This run uses the ASAP7 PDK with modified .lib files. The gates' delay, capacitance and power values were changed, so the results differ from those of the original ASAP7. The other PDK files (.lef, .gds, wire RC) are unchanged.

**src/rtl/uart_tx_scheduler.sv**
```systemverilog
// uart_tx_scheduler
//   Shares one uart_tx datapath among NUM_REQ byte requesters. A round-robin
//   arbiter picks a requester in IDLE. Its byte and the frame format are
//   latched at grant and then held until the frame is finished. Each frame is
//   sequenced as start pulse, wait for tx_done, completion pulse, and then a
//   fixed idle gap before the next arbitration.
//
//   Optional feature macro: UART_TX_SCHED_TIMEOUT_EN
//     defined   : a BUSY watchdog of TIMEOUT_CYC cycles pulses timeout_err and
//                 abandons the frame (no cpl), then runs the normal gap.
//     undefined : no watchdog, BUSY waits for tx_done indefinitely and
//                 timeout_err stays 0.
//
//   state | meaning
//   ------+------------------------------------------------------------------
//   IDLE  | arbitrate among req when enable=1
//   LOAD  | one cycle: gnt/tx_start pulses visible, byte and format latched
//   BUSY  | frame on the wire, waiting for tx_done (or watchdog expiry)
//   GAP   | GAP_CYCLES idle cycles before the next arbitration; the first
//         | GAP cycle carries the cpl (or timeout_err) pulse

module uart_tx_scheduler #(
   parameter int NUM_REQ     = 4,
   parameter int GAP_CYCLES  = 16,
   parameter int TIMEOUT_CYC = 4096
) (
   input  logic                   clk,
   input  logic                   reset_n,
   input  logic                   enable,
   input  logic [NUM_REQ-1:0]     req,
   input  logic [8*NUM_REQ-1:0]   req_data,
   input  logic [1:0]             cfg_data_bits,
   input  logic                   cfg_stop2,
   input  logic                   cfg_parity_en,
   input  logic                   cfg_parity_even,
   output logic [NUM_REQ-1:0]     gnt,
   output logic [NUM_REQ-1:0]     cpl,
   output logic                   busy,
   output logic [2:0]             owner,
   output logic [7:0]             tx_data,
   output logic [1:0]             tx_data_bit_num,
   output logic                   tx_stop_bit_num,
   output logic                   tx_parity_en,
   output logic                   tx_parity_type,
   output logic                   tx_start,
   input  logic                   tx_done,
   output logic                   timeout_err
);

   typedef enum logic [1:0] {
      S_IDLE = 2'd0,
      S_LOAD = 2'd1,
      S_BUSY = 2'd2,
      S_GAP  = 2'd3
   } state_t;

   // Gap counter is a down-counter loaded with GAP_CYCLES-1; width never drops to 0.
   localparam int GW = $clog2(GAP_CYCLES + 2);
   localparam logic [GW-1:0] GAP_LOAD = (GAP_CYCLES > 0) ? GW'(GAP_CYCLES - 1) : '0;

   state_t              state;
   logic [2:0]          last_grant;
   logic [GW-1:0]       gap_cnt;

   logic                win_found;
   logic [2:0]          win_idx;
   logic [7:0]          win_data;
   logic [NUM_REQ-1:0]  win_oh;
   logic [NUM_REQ-1:0]  owner_oh;
   logic                tmo_expire;

   // Round-robin search: first set req bit starting at last_grant+1, wrapping mod NUM_REQ.
   always_comb begin
      logic [3:0] pos;
      pos       = '0;
      win_found = 1'b0;
      win_idx   = last_grant;
      for (int off = 1; off <= NUM_REQ; off++) begin
         pos = {1'b0, last_grant} + 4'(off);
         if (pos >= 4'(NUM_REQ)) begin
            pos = pos - 4'(NUM_REQ);
         end
         for (int j = 0; j < NUM_REQ; j++) begin
            if (!win_found && req[j] && (pos[2:0] == 3'(j))) begin
               win_found = 1'b1;
               win_idx   = 3'(j);
            end
         end
      end
   end

   // Winner's byte and one-hot vectors for the grant and completion pulses.
   always_comb begin
      win_data = '0;
      win_oh   = '0;
      owner_oh = '0;
      for (int j = 0; j < NUM_REQ; j++) begin
         if (win_idx == 3'(j)) begin
            win_data  = req_data[8*j +: 8];
            win_oh[j] = 1'b1;
         end
         if (owner == 3'(j)) begin
            owner_oh[j] = 1'b1;
         end
      end
   end

`ifdef UART_TX_SCHED_TIMEOUT_EN
   localparam int TW = $clog2(TIMEOUT_CYC + 1);

   logic [TW-1:0] tmo_cnt;

   // BUSY watchdog: loaded in LOAD so BUSY cycle 1 holds TIMEOUT_CYC-1; terminal count 0 is BUSY cycle TIMEOUT_CYC.
   always_ff @(posedge clk or negedge reset_n) begin
      if (!reset_n) begin
         tmo_cnt <= '0;
      end else if (state == S_LOAD) begin
         tmo_cnt <= TW'(TIMEOUT_CYC - 1);
      end else if ((state == S_BUSY) && (tmo_cnt != '0)) begin
         tmo_cnt <= tmo_cnt - 1'b1;
      end
   end

   assign tmo_expire = (tmo_cnt == '0);
`else
   // Watchdog compiled out: TIMEOUT_CYC is a positive count, so this never expires.
   assign tmo_expire = (TIMEOUT_CYC < 0);
`endif

   // Scheduler FSM with all outputs registered; pulse outputs default low every cycle.
   always_ff @(posedge clk or negedge reset_n) begin
      if (!reset_n) begin
         state           <= S_IDLE;
         last_grant      <= 3'(NUM_REQ - 1);
         gap_cnt         <= '0;
         gnt             <= '0;
         cpl             <= '0;
         busy            <= 1'b0;
         owner           <= '0;
         tx_data         <= '0;
         tx_data_bit_num <= '0;
         tx_stop_bit_num <= 1'b0;
         tx_parity_en    <= 1'b0;
         tx_parity_type  <= 1'b0;
         tx_start        <= 1'b0;
         timeout_err     <= 1'b0;
      end else begin
         gnt         <= '0;
         cpl         <= '0;
         tx_start    <= 1'b0;
         timeout_err <= 1'b0;
         case (state)
            S_IDLE: begin
               if (enable && win_found) begin
                  state           <= S_LOAD;
                  gnt             <= win_oh;
                  tx_start        <= 1'b1;
                  busy            <= 1'b1;
                  owner           <= win_idx;
                  last_grant      <= win_idx;
                  tx_data         <= win_data;
                  tx_data_bit_num <= cfg_data_bits;
                  tx_stop_bit_num <= cfg_stop2;
                  tx_parity_en    <= cfg_parity_en;
                  tx_parity_type  <= cfg_parity_even;
               end
            end
            S_LOAD: begin
               state <= S_BUSY;
            end
            S_BUSY: begin
               // tx_done takes precedence over a watchdog expiry in the same cycle.
               if (tx_done) begin
                  cpl <= owner_oh;
               end else if (tmo_expire) begin
                  timeout_err <= 1'b1;
               end
               if (tx_done || tmo_expire) begin
                  if (GAP_CYCLES == 0) begin
                     state <= S_IDLE;
                     busy  <= 1'b0;
                  end else begin
                     state   <= S_GAP;
                     gap_cnt <= GAP_LOAD;
                  end
               end
            end
            S_GAP: begin
               if (gap_cnt == '0) begin
                  state <= S_IDLE;
                  busy  <= 1'b0;
               end else begin
                  gap_cnt <= gap_cnt - 1'b1;
               end
            end
            default: begin
               state <= S_IDLE;
               busy  <= 1'b0;
            end
         endcase
      end
   end

endmodule

```
**config.mk**
```make
export PLATFORM = asap7
export DESIGN_NAME = uart_tx_scheduler
export DESIGN_NICKNAME = d
export VERILOG_FILES = /design/src/rtl/uart_tx_scheduler.sv
export SDC_FILE = /design/constraint.sdc
export NUM_CORES = 1
export LEC_CHECK = 0
export BC_NLDM_LIB_FILES = /design/modified/asap7sc7p5t_AO_RVT_FF_nldm_211120.lib /design/modified/asap7sc7p5t_INVBUF_RVT_FF_nldm_220122.lib /design/modified/asap7sc7p5t_OA_RVT_FF_nldm_211120.lib /design/modified/asap7sc7p5t_SIMPLE_RVT_FF_nldm_211120.lib /design/modified/asap7sc7p5t_SEQ_RVT_FF_nldm_220123.lib
export BUFFER_PORTS_ARGS = -buffer_cell BUFx2_ASAP7_75t_R
export CORE_MARGIN = 1
export CORE_UTILIZATION = 54
export CORNER = BC
export CTS_BUF_LIST = BUFx8_ASAP7_75t_R
export CTS_CLUSTER_DIAMETER = 10
export DETAILED_ROUTE_END_ITERATION = 8
export GPL_TIMING_DRIVEN = 0
export PLACE_DENSITY = 0.83
export SETUP_SLACK_MARGIN = 10.0
export SKIP_LAST_GASP = 1
export SYNTH_ARGS = -nofsm -noshare
export SYNTH_HDL_FRONTEND = slang
export SYNTH_SLANG_ARGS = --single-unit
```
**constraint.sdc**
```tcl
# times in ps, capacitances in fF
create_clock -name clk -period 540 [get_ports clk]
set_clock_uncertainty 10 [all_clocks]
set_input_delay 54 -clock clk [delete_from_list [all_inputs] [get_ports clk]]
set_output_delay 54 -clock clk [all_outputs]
set_load 3 [all_outputs]
```
**asap7_excerpts/config.mk**
```make
# From asap7/config.mk (excerpt)
# A value set with ?= is a default, which the design's own settings replace.
export DONT_USE_CELLS          = *x1p*_ASAP7* *xp*_ASAP7*
export DONT_USE_CELLS          += SDF* ICG*
export PLACE_DENSITY ?= 0.60
export MIN_ROUTING_LAYER       ?= M2
export MIN_CLK_ROUTING_LAYER   ?= M4
export MAX_ROUTING_LAYER       ?= M7
```
**asap7_excerpts/tech.lef**
```lef
# From asap7/lef/asap7_tech_1x_201209.lef (excerpt)
LAYER M2
  TYPE ROUTING ;
  DIRECTION HORIZONTAL ;
  WIDTH 0.018 ;
  PITCH 0.045 0.036 ;
END M2
LAYER M3
  TYPE ROUTING ;
  DIRECTION VERTICAL ;
  PITCH 0.036 ;
  WIDTH 0.018 ;
END M3
LAYER M4
  TYPE ROUTING ;
  DIRECTION HORIZONTAL ;
  PITCH 0.048 ;
  WIDTH 0.024 ;
END M4
LAYER M5
  TYPE ROUTING ;
  DIRECTION VERTICAL ;
  PITCH 0.048 ;
  WIDTH 0.024 ;
END M5
LAYER M6
  TYPE ROUTING ;
  DIRECTION HORIZONTAL ;
  PITCH 0.064 ;
  WIDTH 0.032 ;
END M6
LAYER M7
  TYPE ROUTING ;
  DIRECTION VERTICAL ;
  PITCH 0.064 ;
  WIDTH 0.032 ;
  TYPE ROUTING ;
  DIRECTION VERTICAL ;
END M7
# From asap7/lef/asap7sc7p5t_28_R_1x_220121a.lef (excerpt)
SITE asap7sc7p5t
  CLASS CORE ;
  SIZE 0.054 BY 0.270 ;
END asap7sc7p5t
```
**asap7_excerpts/setRC.tcl**
```tcl
# From asap7/setRC.tcl (excerpt)
# Resistance in kohm and capacitance in fF, per um of wire. Final timing uses extracted values instead.
set_layer_rc -layer M2 -resistance 4.62311E-02 -capacitance 1.84542E-01
set_layer_rc -layer M3 -resistance 3.63251E-02 -capacitance 1.53955E-01
set_layer_rc -layer M4 -resistance 2.03083E-02 -capacitance 1.89434E-01
set_layer_rc -layer M5 -resistance 1.93005E-02 -capacitance 1.71593E-01
set_layer_rc -layer M6 -resistance 1.18619E-02 -capacitance 1.76146E-01
set_layer_rc -layer M7 -resistance 1.25311E-02 -capacitance 1.47030E-01
set_wire_rc -signal -resistance 3.23151E-02 -capacitance 1.73323E-01
set_wire_rc -clock -resistance 5.13971E-02 -capacitance 1.44549E-01
```
**asap7_excerpts/modified/cells.lib**
```liberty
/* modified .lib: these are not the original PDK's values */
/* Excerpt of the modified library that the flow read. Cells: for some kinds of gate, the type with
   the most instances after synthesis. It also covers part of the worst setup path after layout.
   Some of that path's arcs have their delay table, with only the index points near the path's slews
   and loads. Of an arc's conditions, only those that set its delay on the path are kept. Further
   tables are examples, with their first few index points only. All files have the units and
   conditions of the first. Other cells, attributes and tables are omitted. */
/* /design/modified/asap7sc7p5t_AO_RVT_FF_nldm_211120.lib (modified) */
library (asap7sc7p5t_AO_RVT_FF_nldm_211120) {
  delay_model : table_lookup;
  capacitive_load_unit (1,ff);
  leakage_power_unit : "1pW";
  time_unit : "1ps";
  voltage_unit : "1V";
  nom_voltage : 0.77;
  lu_table_template (delay_template_7x7_x1) {
    variable_1 : input_net_transition;
    variable_2 : total_output_net_capacitance;
  }
  cell (AO211x2_ASAP7_75t_R) {
    area : 0.23328;
    pin (Y) {
      direction : output;
      function : "(A1 * A2) + (B) + (C)";
      max_capacitance : 92.16;
      timing () {
        related_pin : "A2";
        timing_sense : positive_unate;
        timing_type : combinational;
        cell_rise (delay_template_7x7_x1) {
          index_1 ("40, 80");
          index_2 ("1.44, 2.88");
          values ( \
            "47.4894, 52.4524", \
            "57.1878, 62.3425" \
          );
        }
      }
    }
    pin (A1) {
      direction : input;
      capacitance : 0.949088;
    }
    pin (A2) {
      direction : input;
      capacitance : 0.89935;
    }
    pin (B) {
      direction : input;
      capacitance : 0.858595;
    }
    pin (C) {
      direction : input;
      capacitance : 0.896862;
    }
  }
  cell (AO21x1_ASAP7_75t_R) {
    area : 0.08748;
    leakage_power () {
      value : 41.8277;
    }
    pin (Y) {
      direction : output;
      function : "(A1 * A2) + (B)";
      max_capacitance : 46.08;
    }
    pin (A1) {
      direction : input;
      capacitance : 0.589008;
    }
    pin (A2) {
      direction : input;
      capacitance : 0.602464;
    }
    pin (B) {
      direction : input;
      capacitance : 0.60274;
    }
  }
}
/* /design/modified/asap7sc7p5t_INVBUF_RVT_FF_nldm_220122.lib (modified) */
library (asap7sc7p5t_INVBUF_RVT_FF_nldm_211120) {
  lu_table_template (delay_template_7x7_x1) {
    variable_1 : input_net_transition;
    variable_2 : total_output_net_capacitance;
  }
  power_lut_template (power_template_7x7_x1) {
    variable_1 : input_transition_time;
    variable_2 : total_output_net_capacitance;
  }
  cell (BUFx2_ASAP7_75t_R) {
    area : 0.0729;
    leakage_power () {
      value : 63.4944;
    }
    pin (Y) {
      direction : output;
      function : "A";
      max_capacitance : 92.16;
      timing () {
        related_pin : "A";
        timing_sense : positive_unate;
        timing_type : combinational;
        cell_rise (delay_template_7x7_x1) {
          index_1 ("5, 10, 20");
          index_2 ("1.44, 2.88");
          values ( \
            "13.7313, 16.206", \
            "15.3813, 17.8496", \
            "18.3052, 20.7582" \
          );
        }
      }
    }
    pin (A) {
      direction : input;
      capacitance : 0.536649;
    }
  }
  cell (INVx1_ASAP7_75t_R) {
    area : 0.04374;
    leakage_power () {
      value : 22.8313;
    }
    pin (Y) {
      direction : output;
      function : "!A";
      max_capacitance : 46.08;
      internal_power () {
        related_pin : "A";
        rise_power (power_template_7x7_x1) {
          index_1 ("5, 10, 20");
          index_2 ("0.72, 1.44, 2.88");
          values ( \
            "0.184215, 0.189724, 0.194245", \
            "0.177367, 0.180683, 0.184039", \
            "0.179759, 0.181054, 0.182135" \
          );
        }
      }
    }
    pin (A) {
      direction : input;
      capacitance : 0.581159;
    }
  }
  cell (INVx2_ASAP7_75t_R) {
    area : 0.05832;
    pin (Y) {
      direction : output;
      function : "!A";
      max_capacitance : 92.16;
      timing () {
        related_pin : "A";
        timing_sense : negative_unate;
        timing_type : combinational;
        cell_rise (delay_template_7x7_x1) {
          index_1 ("40, 80");
          index_2 ("5.76, 11.52");
          values ( \
            "24.3341, 34.8949", \
            "32.6981, 46.9861" \
          );
        }
      }
    }
    pin (A) {
      direction : input;
      capacitance : 1.12238;
    }
  }
}
/* /design/modified/asap7sc7p5t_OA_RVT_FF_nldm_211120.lib (modified) */
library (asap7sc7p5t_OA_RVT_FF_nldm_211120) {
  lu_table_template (delay_template_7x7_x1) {
    variable_1 : input_net_transition;
    variable_2 : total_output_net_capacitance;
  }
  cell (OA22x2_ASAP7_75t_R) {
    area : 0.1458;
    leakage_power () {
      value : 78.4246;
    }
    pin (Y) {
      direction : output;
      function : "(A1 * B1) + (A1 * B2) + (A2 * B1) + (A2 * B2)";
      max_capacitance : 92.16;
      timing () {
        related_pin : "B1";
        timing_sense : positive_unate;
        timing_type : combinational;
        when : "(A1 * !A2 * !B2)";
        cell_rise (delay_template_7x7_x1) {
          index_1 ("10, 20, 40");
          index_2 ("1.44, 2.88");
          values ( \
            "29.6531, 33.9083", \
            "32.919, 37.1354", \
            "37.9385, 42.2674" \
          );
        }
      }
    }
    pin (A1) {
      direction : input;
      capacitance : 0.653571;
    }
    pin (A2) {
      direction : input;
      capacitance : 0.695062;
    }
    pin (B1) {
      direction : input;
      capacitance : 0.602627;
    }
    pin (B2) {
      direction : input;
      capacitance : 0.66148;
    }
  }
}
/* /design/modified/asap7sc7p5t_SIMPLE_RVT_FF_nldm_211120.lib (modified) */
library (asap7sc7p5t_SIMPLE_RVT_FF_nldm_250407) {
  lu_table_template (delay_template_7x7) {
    variable_1 : input_net_transition;
    variable_2 : total_output_net_capacitance;
  }
  power_lut_template (power_template_7x7) {
    variable_1 : input_transition_time;
    variable_2 : total_output_net_capacitance;
  }
  cell (AND2x2_ASAP7_75t_R) {
    area : 0.08748;
    cell_leakage_power : 57.5754;
    leakage_power () {
      value : 57.5754;
    }
    pin (Y) {
      direction : output;
      function : "(A * B)";
      max_capacitance : 92.16;
      timing () {
        related_pin : "A";
        timing_sense : positive_unate;
        timing_type : combinational;
        cell_rise (delay_template_7x7) {
          index_1 ("5, 10");
          index_2 ("1.44, 2.88, 5.76");
          values ( \
            "20.8169, 24.3814, 30.5301", \
            "22.2064, 25.7675, 31.9081" \
          );
        }
      }
      internal_power () {
        related_pin : "B";
        rise_power (power_template_7x7) {
          index_1 ("5, 10, 20");
          index_2 ("1.44, 2.88, 5.76");
          values ( \
            "0.45043, 0.465471, 0.479949", \
            "0.443619, 0.456766, 0.472709", \
            "0.435047, 0.44318, 0.460256" \
          );
        }
      }
    }
    pin (A) {
      direction : input;
      capacitance : 0.735185;
    }
    pin (B) {
      direction : input;
      capacitance : 0.750114;
    }
  }
  cell (NAND2x1_ASAP7_75t_R) {
    area : 0.08748;
    cell_leakage_power : 46.0044;
    leakage_power () {
      value : 46.0044;
    }
    pin (Y) {
      direction : output;
      function : "(!A) + (!B)";
      max_capacitance : 46.08;
      timing () {
        related_pin : "A";
        timing_sense : negative_unate;
        timing_type : combinational;
        cell_rise (delay_template_7x7) {
          index_1 ("5, 10, 20");
          index_2 ("0.72, 1.44, 2.88");
          values ( \
            "8.76308, 11.0256, 15.4237", \
            "10.6152, 12.8913, 17.3193", \
            "13.8926, 16.6007, 21.2033" \
          );
        }
      }
    }
    pin (A) {
      direction : input;
      capacitance : 0.960292;
    }
    pin (B) {
      direction : input;
      capacitance : 0.961689;
    }
  }
  cell (NOR2x1_ASAP7_75t_R) {
    area : 0.08748;
    cell_leakage_power : 31.1936;
    leakage_power () {
      value : 31.1936;
    }
    pin (Y) {
      direction : output;
      function : "(!A * !B)";
      max_capacitance : 46.08;
      timing () {
        related_pin : "A";
        timing_sense : negative_unate;
        timing_type : combinational;
        cell_fall (delay_template_7x7) {
          index_1 ("20, 40");
          index_2 ("0.72, 1.44");
          values ( \
            "10.6608, 12.9223", \
            "13.723, 16.699" \
          );
        }
      }
    }
    pin (A) {
      direction : input;
      capacitance : 1.05676;
    }
    pin (B) {
      direction : input;
      capacitance : 1.07106;
    }
  }
  cell (OR3x1_ASAP7_75t_R) {
    area : 0.08748;
    cell_leakage_power : 37.8595;
    leakage_power () {
      value : 37.8595;
    }
    pin (Y) {
      direction : output;
      function : "(A) + (B) + (C)";
      max_capacitance : 46.08;
      timing () {
        related_pin : "A";
        timing_sense : positive_unate;
        timing_type : combinational;
        cell_rise (delay_template_7x7) {
          index_1 ("5, 10, 20");
          index_2 ("0.72, 1.44, 2.88");
          values ( \
            "11.2836, 13.6347, 18.0414", \
            "12.8732, 15.2272, 19.6423", \
            "15.0444, 17.4323, 21.9079" \
          );
        }
      }
    }
    pin (A) {
      direction : input;
      capacitance : 0.764823;
    }
    pin (B) {
      direction : input;
      capacitance : 0.717429;
    }
    pin (C) {
      direction : input;
      capacitance : 0.756134;
    }
  }
  cell (TIEHIx1_ASAP7_75t_R) {
    area : 0.04374;
    cell_leakage_power : 0.475665;
    leakage_power () {
      value : 0.475665;
    }
    pin (H) {
      direction : output;
      function : "1";
    }
  }
  cell (XNOR2x2_ASAP7_75t_R) {
    area : 0.16038;
    cell_leakage_power : 132.754;
    leakage_power () {
      value : 132.754;
    }
    pin (Y) {
      direction : output;
      function : "(A * B) + (!A * !B)";
      max_capacitance : 92.16;
      timing () {
        related_pin : "A";
        timing_sense : non_unate;
        timing_type : combinational;
        cell_rise (delay_template_7x7) {
          index_1 ("5, 10");
          index_2 ("1.44, 2.88, 5.76");
          values ( \
            "29.4441, 32.6638, 38.4444", \
            "31.0848, 34.3122, 40.0869" \
          );
        }
      }
    }
    pin (A) {
      direction : input;
      capacitance : 1.04977;
    }
    pin (B) {
      direction : input;
      capacitance : 0.98391;
    }
  }
}
/* /design/modified/asap7sc7p5t_SEQ_RVT_FF_nldm_220123.lib (modified) */
library (asap7sc7p5t_SEQ_RVT_FF_nldm_220123) {
  lu_table_template (delay_template_7x7) {
    variable_1 : input_net_transition;
    variable_2 : total_output_net_capacitance;
  }
  power_lut_template (passive_power_template_7x1) {
    variable_1 : input_transition_time;
  }
  cell (DFFASRHQNx1_ASAP7_75t_R) {
    area : 0.37908;
    leakage_power () {
      value : 192.578;
    }
    pin (QN) {
      direction : output;
      function : "IQN";
      max_capacitance : 46.08;
      timing () {
        related_pin : "CLK";
        timing_sense : non_unate;
        timing_type : rising_edge;
        cell_fall (delay_template_7x7) {
          index_1 ("10, 20");
          index_2 ("1.44, 2.88, 5.76");
          values ( \
            "60.0284, 69.0611, 82.8326", \
            "64.0267, 73.0717, 86.8439" \
          );
        }
      }
    }
    pin (CLK) {
      direction : input;
      capacitance : 0.52831;
      internal_power () {
        when : "(!D * !RESETN * !SETN * !QN)";
        rise_power (passive_power_template_7x1) {
          index_1 ("5, 10, 20");
          values ( \
            "0.28098, 0.276914, 0.272976" \
          );
        }
      }
    }
    pin (D) {
      direction : input;
      capacitance : 0.6546;
    }
    pin (RESETN) {
      direction : input;
      capacitance : 0.843054;
    }
    pin (SETN) {
      direction : input;
      capacitance : 1.22268;
    }
    ff (IQN,IQNN) {
      clear : "!SETN";
      clocked_on : "CLK";
      next_state : "!D";
      preset : "!RESETN";
    }
  }
}
```
The following results are with the modified .lib, not the original.
# After elaboration in Yosys (flattened, before gate mapping)
# Cells that the tools add are included.
[word_totals] ff_bits=36 in_bits=45 output_inout_bits=27 word_cells=176
[op_classes] n_addsub=9 n_lt_le_gt_ge=4 n_eq_ne=25 muxes=64 n_reduce_logical=61
[op_table] operator="two-way mux 3 bit" count=20
[op_table] operator="== test 3 x 2 -> 1 bit, second input constant" count=12
[op_table] operator="logical AND 1 bit" count=32
[op_table] operator="two-way mux 8 bit" count=4
[op_table] operator="two-way mux 1 bit" count=28
[op_table] operator="== test 3 x 1 -> 1 bit, second input constant" count=6
[op_table] operator="zero test 3 bit" count=6
[op_table] operator=">= comparator 4 x 3 -> 1 bit, second input constant" count=4
[op_table] operator="two-way mux 4 bit" count=4
[op_table] operator="zero test 1 bit" count=15
[op_table] operator="subtractor 3 bit, second input constant" count=4
[op_table] operator="two-way mux 5 bit" count=2
[op_table] operator="case mux 5 bit (2 select lines)" count=1
[op_table] operator="AND reduction 3 bit" count=3
[op_table] operator="adder 3 x 2 -> 4 bit, second input constant" count=2
[op_table] operator="!= test 2 bit, second input constant" count=4
[op_table] operator="case mux 2 bit (4 select lines)" count=1
[op_table] operator="two-way mux 2 bit" count=3
[op_table] operator="zero test 5 bit" count=1
[op_table] operator="subtractor 5 x 1 -> 5 bit, second input constant" count=1
[op_table] operator="adder 3 x 1 -> 4 bit, second input constant" count=1
[op_table] operator="adder 3 x 3 -> 4 bit, second input constant" count=1
[op_table] operator="== test 2 bit, second input constant" count=2
[op_table] operator="nonzero test 2 bit" count=2
[op_table] operator="4 further kinds" count=4

# Longest topological paths before layout
[depth] word_depth=71 ltp_mapped=10 mapped_depth_nobuf=9

# Worst setup path after synthesis
# No wires, ideal clock.
[synth_timing] path_kind="flip-flop to flip-flop" startpoint="register last_grant[0]" endpoint="register tx_data[2]" arrival_ps=406.0 required_ps=508.4 slack_ps=102.5 path_stages_with_launch=9 n_path_buf=0 synth_period_minus_slack_ps=437.5 cell_sequence="DFFASRHQNx1 INVx2 AO211x2 AO32x2 NOR2x1 AO221x2 AOI211x1 AO32x1 OA22x2"
[synth_via] elab_chain_len=71 elab_cells_between_ends=120 cone_classes="8 x add/sub; 4 x order compare; 15 x eq/ne; 40 x mux; 53 x reduce/logical"
[synth_lines] element="start: declaration" line="62" source="logic [2:0] last_grant;"
[synth_lines] element="start signal: assignment" line="134" source="last_grant <= 3'(NUM_REQ - 1);"
[synth_lines] element="start signal: assignment" line="160" source="last_grant <= win_idx;"
[synth_lines] element="adder 3 x 1 -> 4 bit" line="79" source="pos = {1'b0, last_grant} + 4'(off);"
[synth_lines] element=">= comparator 4 x 3 -> 1 bit or subtractor 3 bit (tied branches)" line="80, 81"
[synth_lines] element="two-way mux 3 bit" line="80" source="if (pos >= 4'(NUM_REQ)) begin"
[synth_lines] element="zero test 3 bit" line="84" source="if (!win_found && req[j] && (pos[2:0] == 3'(j))) begin"
[synth_lines] element="logical AND 1 bit" line="84"
[synth_lines] element="two-way mux 1 bit" line="84"
[synth_lines] element="zero test 1 bit" line="84"
[synth_lines] element="logical AND 1 bit (2 in a row)" line="84"
[synth_lines] element="[49 not listed]"
[synth_lines] element="zero test 1 bit" line="84"
[synth_lines] element="logical AND 1 bit (2 in a row)" line="84"
[synth_lines] element="two-way mux 1 bit" line="84"
[synth_lines] element="zero test 1 bit" line="84"
[synth_lines] element="logical AND 1 bit (2 in a row)" line="84"
[synth_lines] element="two-way mux 3 bit" line="84"
[synth_lines] element="zero test 3 bit" line="98" source="if (win_idx == 3'(j)) begin"
[synth_lines] element="two-way mux 8 bit (4 in a row)" line="98"
[synth_lines] element="end signal: assignment" line="161" source="tx_data <= win_data;"
[synth_lines] element="end: declaration" line="40" source="output logic [7:0] tx_data,"
# Several ways; a longest one is shown, not always the timed one.
# A chain may end at the register's enable or synchronous reset.

# Worst setup path after layout
[layout_timing] startpoint="register last_grant[0]" endpoint="register tx_data[5]"
# The elaborated chain is that of the path after synthesis.

# Use of the excerpt's cells after synthesis
[synth_cell_usage] cell="DFFASRHQNx1" count=35 area_um2=13.268
[synth_cell_usage] cell="INVx1" count=33 area_um2=1.443
[synth_cell_usage] cell="AND2x2" count=23 area_um2=2.012
[synth_cell_usage] cell="AO21x1" count=9 area_um2=0.787
[synth_cell_usage] cell="BUFx2" count=9 area_um2=0.656
[synth_cell_usage] cell="OA22x2" count=8 area_um2=1.166
[synth_cell_usage] cell="NOR2x1" count=8 area_um2=0.700
[synth_cell_usage] cell="OR3x1" count=7 area_um2=0.612
[synth_cell_usage] cell="NAND2x1" count=4 area_um2=0.350
[synth_cell_usage] cell="XNOR2x2" count=3 area_um2=0.481
[synth_cell_usage] cell="INVx2" count=2 area_um2=0.117
[synth_cell_usage] cell="AO211x2" count=1 area_um2=0.233
[synth_cell_usage] cell="TIEHIx1" count=1 area_um2=0.044
[synth_cell_usage] cell="types not in the excerpt (27)" count=75 area_um2=8.748
[synth_cell_usage] cell="all cells" count=218 area_um2=30.618

# Worst setup path after layout, arc by arc
# With extracted wires. A load is pins plus wire; the timer also models wire resistance, so a delay can differ from the table's value at that load.
[layout_path_start] path_kind="flip-flop to flip-flop" launch_clock_arrival_ps=38.4
[layout_path_arcs] cell="DFFASRHQNx1" arc="CLK to QN" edge_in_out="rise to fall" input_wire_delay_ps=0.0 input_transition_ps=13.0 fanout=3 load_cap_fF=4.01 cell_delay_ps=75.2 out_arrival_ps=113.6
[layout_path_arcs] cell="INVx2" arc="A to Y" edge_in_out="fall to rise" input_wire_delay_ps=0.8 input_transition_ps=48.5 fanout=10 load_cap_fF=8.47 cell_delay_ps=31.1 out_arrival_ps=145.5
[layout_path_arcs] cell="AO211x2" arc="A2 to Y" edge_in_out="rise to rise" input_wire_delay_ps=0.2 input_transition_ps=42.5 fanout=3 load_cap_fF=2.54 cell_delay_ps=51.8 out_arrival_ps=197.5
[layout_path_arcs] cell="AO32x2" arc="B1 to Y" edge_in_out="rise to rise" input_wire_delay_ps=0.1 input_transition_ps=23.7 fanout=4 load_cap_fF=3.89 cell_delay_ps=55.9 out_arrival_ps=253.5
[layout_path_arcs] cell="NOR2x1" arc="A to Y" edge_in_out="rise to fall" input_wire_delay_ps=0.4 input_transition_ps=34.2 fanout=2 load_cap_fF=1.06 cell_delay_ps=14.1 out_arrival_ps=267.9
[layout_path_arcs] cell="AO221x2" arc="A2 to Y" edge_in_out="fall to fall" input_wire_delay_ps=0.1 input_transition_ps=15.0 fanout=3 load_cap_fF=3.45 cell_delay_ps=56.7 out_arrival_ps=324.7
[layout_path_arcs] cell="AOI211x1" arc="B to Y" edge_in_out="fall to rise" input_wire_delay_ps=0.2 input_transition_ps=29.5 fanout=9 load_cap_fF=6.47 cell_delay_ps=66.3 out_arrival_ps=391.2
[layout_path_arcs] cell="AO32x1" arc="B1 to Y" edge_in_out="rise to rise" input_wire_delay_ps=0.7 input_transition_ps=116.6 fanout=1 load_cap_fF=1.04 cell_delay_ps=63.1 out_arrival_ps=455.0
[layout_path_arcs] cell="OA22x2" arc="B1 to Y" edge_in_out="rise to rise" input_wire_delay_ps=0.1 input_transition_ps=25.9 fanout=1 load_cap_fF=0.85 cell_delay_ps=32.7 out_arrival_ps=487.8
[layout_path_end] arrival_ps=487.9 required_ps=549.7 slack_ps=61.8

The following results are with the modified .lib, not the original.
==> results.rst <==
.. list-table::
   :header-rows: 1

   * - Metric
     - Value
   * - Cell area after synthesis
     - 30.6 um^2
   * - Half-perimeter wire length after detailed placement
     - 490 um
   * - Total wire length after detailed routing
     - 620 um
   * - Reported max-cap violation count
     - 0
   * - GRT Overall Usage
     - 8.53%
   * - Number of buffers inserted by hold repair at cts
     - 0
   * - Port Buffer Count
     - 69
   * - Worst hold margin
     - 16.5 ps
   * - First-pass GRT wire length
     - 1010 um
   * - Type of destination of the critical path
     - register
   * - Layout cell share with drive strength beyond 1
     - 44.7%
   * - Sequential Power Share
     - 24.6%
   * - Layout fillers
     - 310
   * - Shortest period the worst path allows
     - 478 ps
   * - Fraction of the yosys area taken by sequential cells
     - 43.3%
   * - First-pass DRT Iterations
     - 3
   * - Distinct cell type count after synthesis
     - 40
   * - Setup Viol. Count Final
     - 0
   * - Worst hold-check path type
     - primary input to async pin
   * - Vias
     - 2387
   * - Reported net switching power
     - 236 uW
   * - Unrepaired setup endpoints after global routing
     - false
   * - Latest clock arrival within the worst-skew pair
     - 38 ps
   * - Overall die area
     - 90.8 um^2
   * - Fin. max-slew vios
     - 0
   * - Effective utilization at floorplan
     - 56.4%
   * - Average wire length per cell after detail routing
     - 1.62 um
   * - Leakage
     - 0.0144 uW
   * - Area used by multi-input combinational logic
     - 14.3 um^2
   * - Gp weighted congestion
     - 0.520
   * - Critical Path Start Type
     - register
   * - Final cell count without fillers
     - 383
   * - Count of H-tree levels built during CTS
     - 2
   * - Final cycle utilization of the critical path
     - 88.5%
   * - Crit Path Max Fanout
     - 10
   * - Number of rows in the core area
     - 27
   * - Vias per inst
     - 6.23
   * - Critical Setup Path Class
     - register to register
   * - Post CTS Setup Buffer Count
     - 0
   * - Area share of the largest cell type after synthesis
     - 43.3%
   * - Maximum VDD drop
     - 3.25 mV
   * - Worst EP required
     - 550 ps
   * - Number of nets in the layout
     - 373
   * - Slew at the pin closest to its max-slew limit
     - 129 ps
   * - Combinational power share
     - 60.5%
   * - Number of clock sinks
     - 35
   * - Cell taking the most area after synthesis
     - DFFASRHQNx1_ASAP7_75t_R
   * - CTS tree
     - built
   * - Die width
     - 9.53 um
   * - Switching fraction of total power
     - 43.5%
   * - Crit path DAT
     - 488 ps
   * - Number of storage elements in the synthesis netlist
     - 35
   * - IO Count
     - 72
   * - Fin Setup TNS
     - 0 ps
   * - Result of the run
     - completed
   * - Aggregate global routing overflow
     - 0
   * - Antenna violation net count after detailed routing
     - 0
   * - Clock Path Buffers
     - 2
   * - Largest net degree at the start of global routing
     - 36
   * - Core ar.
     - 54.3 um^2
   * - Max Fclk
     - 2.09 GHz
   * - Synth warn
     - 1
   * - DRC violations left
     - 0
   * - DR iter-0 viols
     - 80
   * - Count of cells resized by post-cts repair
     - 0
   * - Mapped Cells
     - 218
   * - Cell types with the largest area share after synthesis
     - DFFASRHQNx1_ASAP7_75t_R 43%, AND2x2_ASAP7_75t_R 6.6%, INVx1_ASAP7_75t_R 4.7%
   * - Vias in the first global route
     - 2291
   * - Int Pwr
     - 307 uW
   * - Clock network power share
     - 14.9%
   * - Clock buffer count from CTS
     - 5
   * - Post-synthesis average cell area
     - 0.140 um^2
   * - Clock Pin Slew Worst Setup and Hold Paths
     - 13 ps
   * - Relative max-transition margin
     - 59.8%
   * - Placed cell count
     - 375
   * - Power Dens Cells
     - 13600 nW/um^2
   * - Die outline height
     - 9.53 um
   * - Total inserted antenna cells
     - 0
   * - Final Hold Vio Count
     - 0
   * - Signed area change from the synthesized netlist to the final layout
     - 30.2%
   * - Clk root buf
     - BUFx8_ASAP7_75t_R
   * - Reg area
     - 13.3 um^2
[power groups by stage]
stage | logic, uW | clock network (uW) | registers (uW)
global placement | 324 | 0 | 135
CTS | 328 | 81.9 | 134
detailed placement | 327 | 0 | 135
global route | 342 | 85.1 | 136
finish | 328 | 81.1 | 134
floorplan | 271 | 0 | 133
[routing by layer]
| layer | wire, um | global-route usage [%] | up-vias | part of all wire, % |
|---|---|---|---|---|
| M6 | 0 | 0 | 0 | 0 |
| M5 | 53 | 4.41 | 0 | 8.5 |
| M2 | 209 | 18.0 | 1262 | 34 |
| M4 | 60 | 2.16 | 49 | 9.7 |
| M1 | - | - | 928 | - |
| M3 | 297 | 17.3 | 148 | 48 |
| M7 | 0 | 0 | - | 0 |
[logic make-up after synthesis]
| group | after synthesis | synth area share (%) |
|---|---|---|
| AO/OA/AOI/OAI | 59 | 24.2 |
| XOR/XNOR | 3 | 1.57 |
| buffers and inverters | 50 | 9.81 |
| flip-flops | 35 | 43.3 |
| other | 2 | 0.286 |
| AND/OR/NAND/NOR | 69 | 20.8 |
[placed cells by master, fill, tap and decap left out, drive strengths merged, types with 2 or more instances in the layout]
cell type	netlist	final
OA22	8	8
AND2	24	24
INV	36	39
AO221	9	9
TIEHI	1	35
AO22	2	2
OR3	9	9
AOI21	6	6
AND3	12	12
AND4	5	5
AOI211	2	2
BUF	14	88
OAI21	6	6
OR2	4	4
XNOR2	3	3
DFFASRHQN	35	35
AO21	10	10
AND5	2	2
OA21	7	7
NOR2	8	8
NAND2	4	4
AO32	6	6
[cells in the mapped netlist (all sizes together)]
cell and count:
AND2 24, AND3 12, AND4 5, AND5 2, AO21 10, AO211 1
AO22 2, AO221 9, AO32 6, AOI21 6, AOI211 2, AOI22 1
AOI221 1, BUF 14, DFFASRHQN 35, INV 36, NAND2 4, NOR2 8
NOR3 1, OA21 7, OA22 8, OAI21 6, OR2 4, OR3 9
TIEHI 1, TIELO 1, XNOR2 3
[critical path, stage by stage, from the launching register on]
cell                     delay (ps)
DFFASRHQNx1_ASAP7_75t_R          75
INVx2_ASAP7_75t_R                31
AO211x2_ASAP7_75t_R              52
AO32x2_ASAP7_75t_R               56
NOR2x1_ASAP7_75t_R               14
AO221x2_ASAP7_75t_R              57
AOI211x1_ASAP7_75t_R             66
AO32x1_ASAP7_75t_R               63
OA22x2_ASAP7_75t_R               33
[sequential cells by signal, indices dropped and copies added (netlist names)]
signal           count
gnt                  4
tx_parity_type       1
tx_data_bit_num      2
last_grant           2
owner                3
tx_data              8
gap_cnt              5
state                2
tx_parity_en         1
tx_start             1
tx_stop_bit_num      1
busy                 1
cpl                  4
[final cells by class]
class	instances	share of cell area, %
clock buffers	5	2.19
inverters	36	4.13
plain buffers	14	3.40
flip-flops and latches	35	33.3
multi-input cells	131	35.8
tie cells	36	3.95
well taps	54	3.95
repair buffers	69	12.6
clock inverters	3	0.695
[final timing paths]
path / startpoint / to / slack (ps) / cells after the start
hold reg to reg: busy / busy / 50 / 1
hold / removal: reset_n / gap_cnt[2] / 17 / 1
min in group clk: cfg_stop2 / tx_stop_bit_num / 42 / 3
setup reg to reg: last_grant[0] / tx_data[5] / 62 / 8
max in group asynchronous: reset_n / last_grant[0] / 433 / 1
setup / recovery: last_grant[0] / tx_data[5] / 62 / 8
[stage by stage]
step	total power (uW)	setup slack [ps]	area, um^2	util (%)
after floorplan	404	102	32.1	-
after global routing	563	51.0	39.9	73.4
final	543	61.8	39.9	73.4
after detailed placement	463	70.4	38.7	71.3
after CTS	544	66.0	39.9	73.4
after global placement	458	71.1	38.7	71.3
Power figures use the tool's default switching activity.
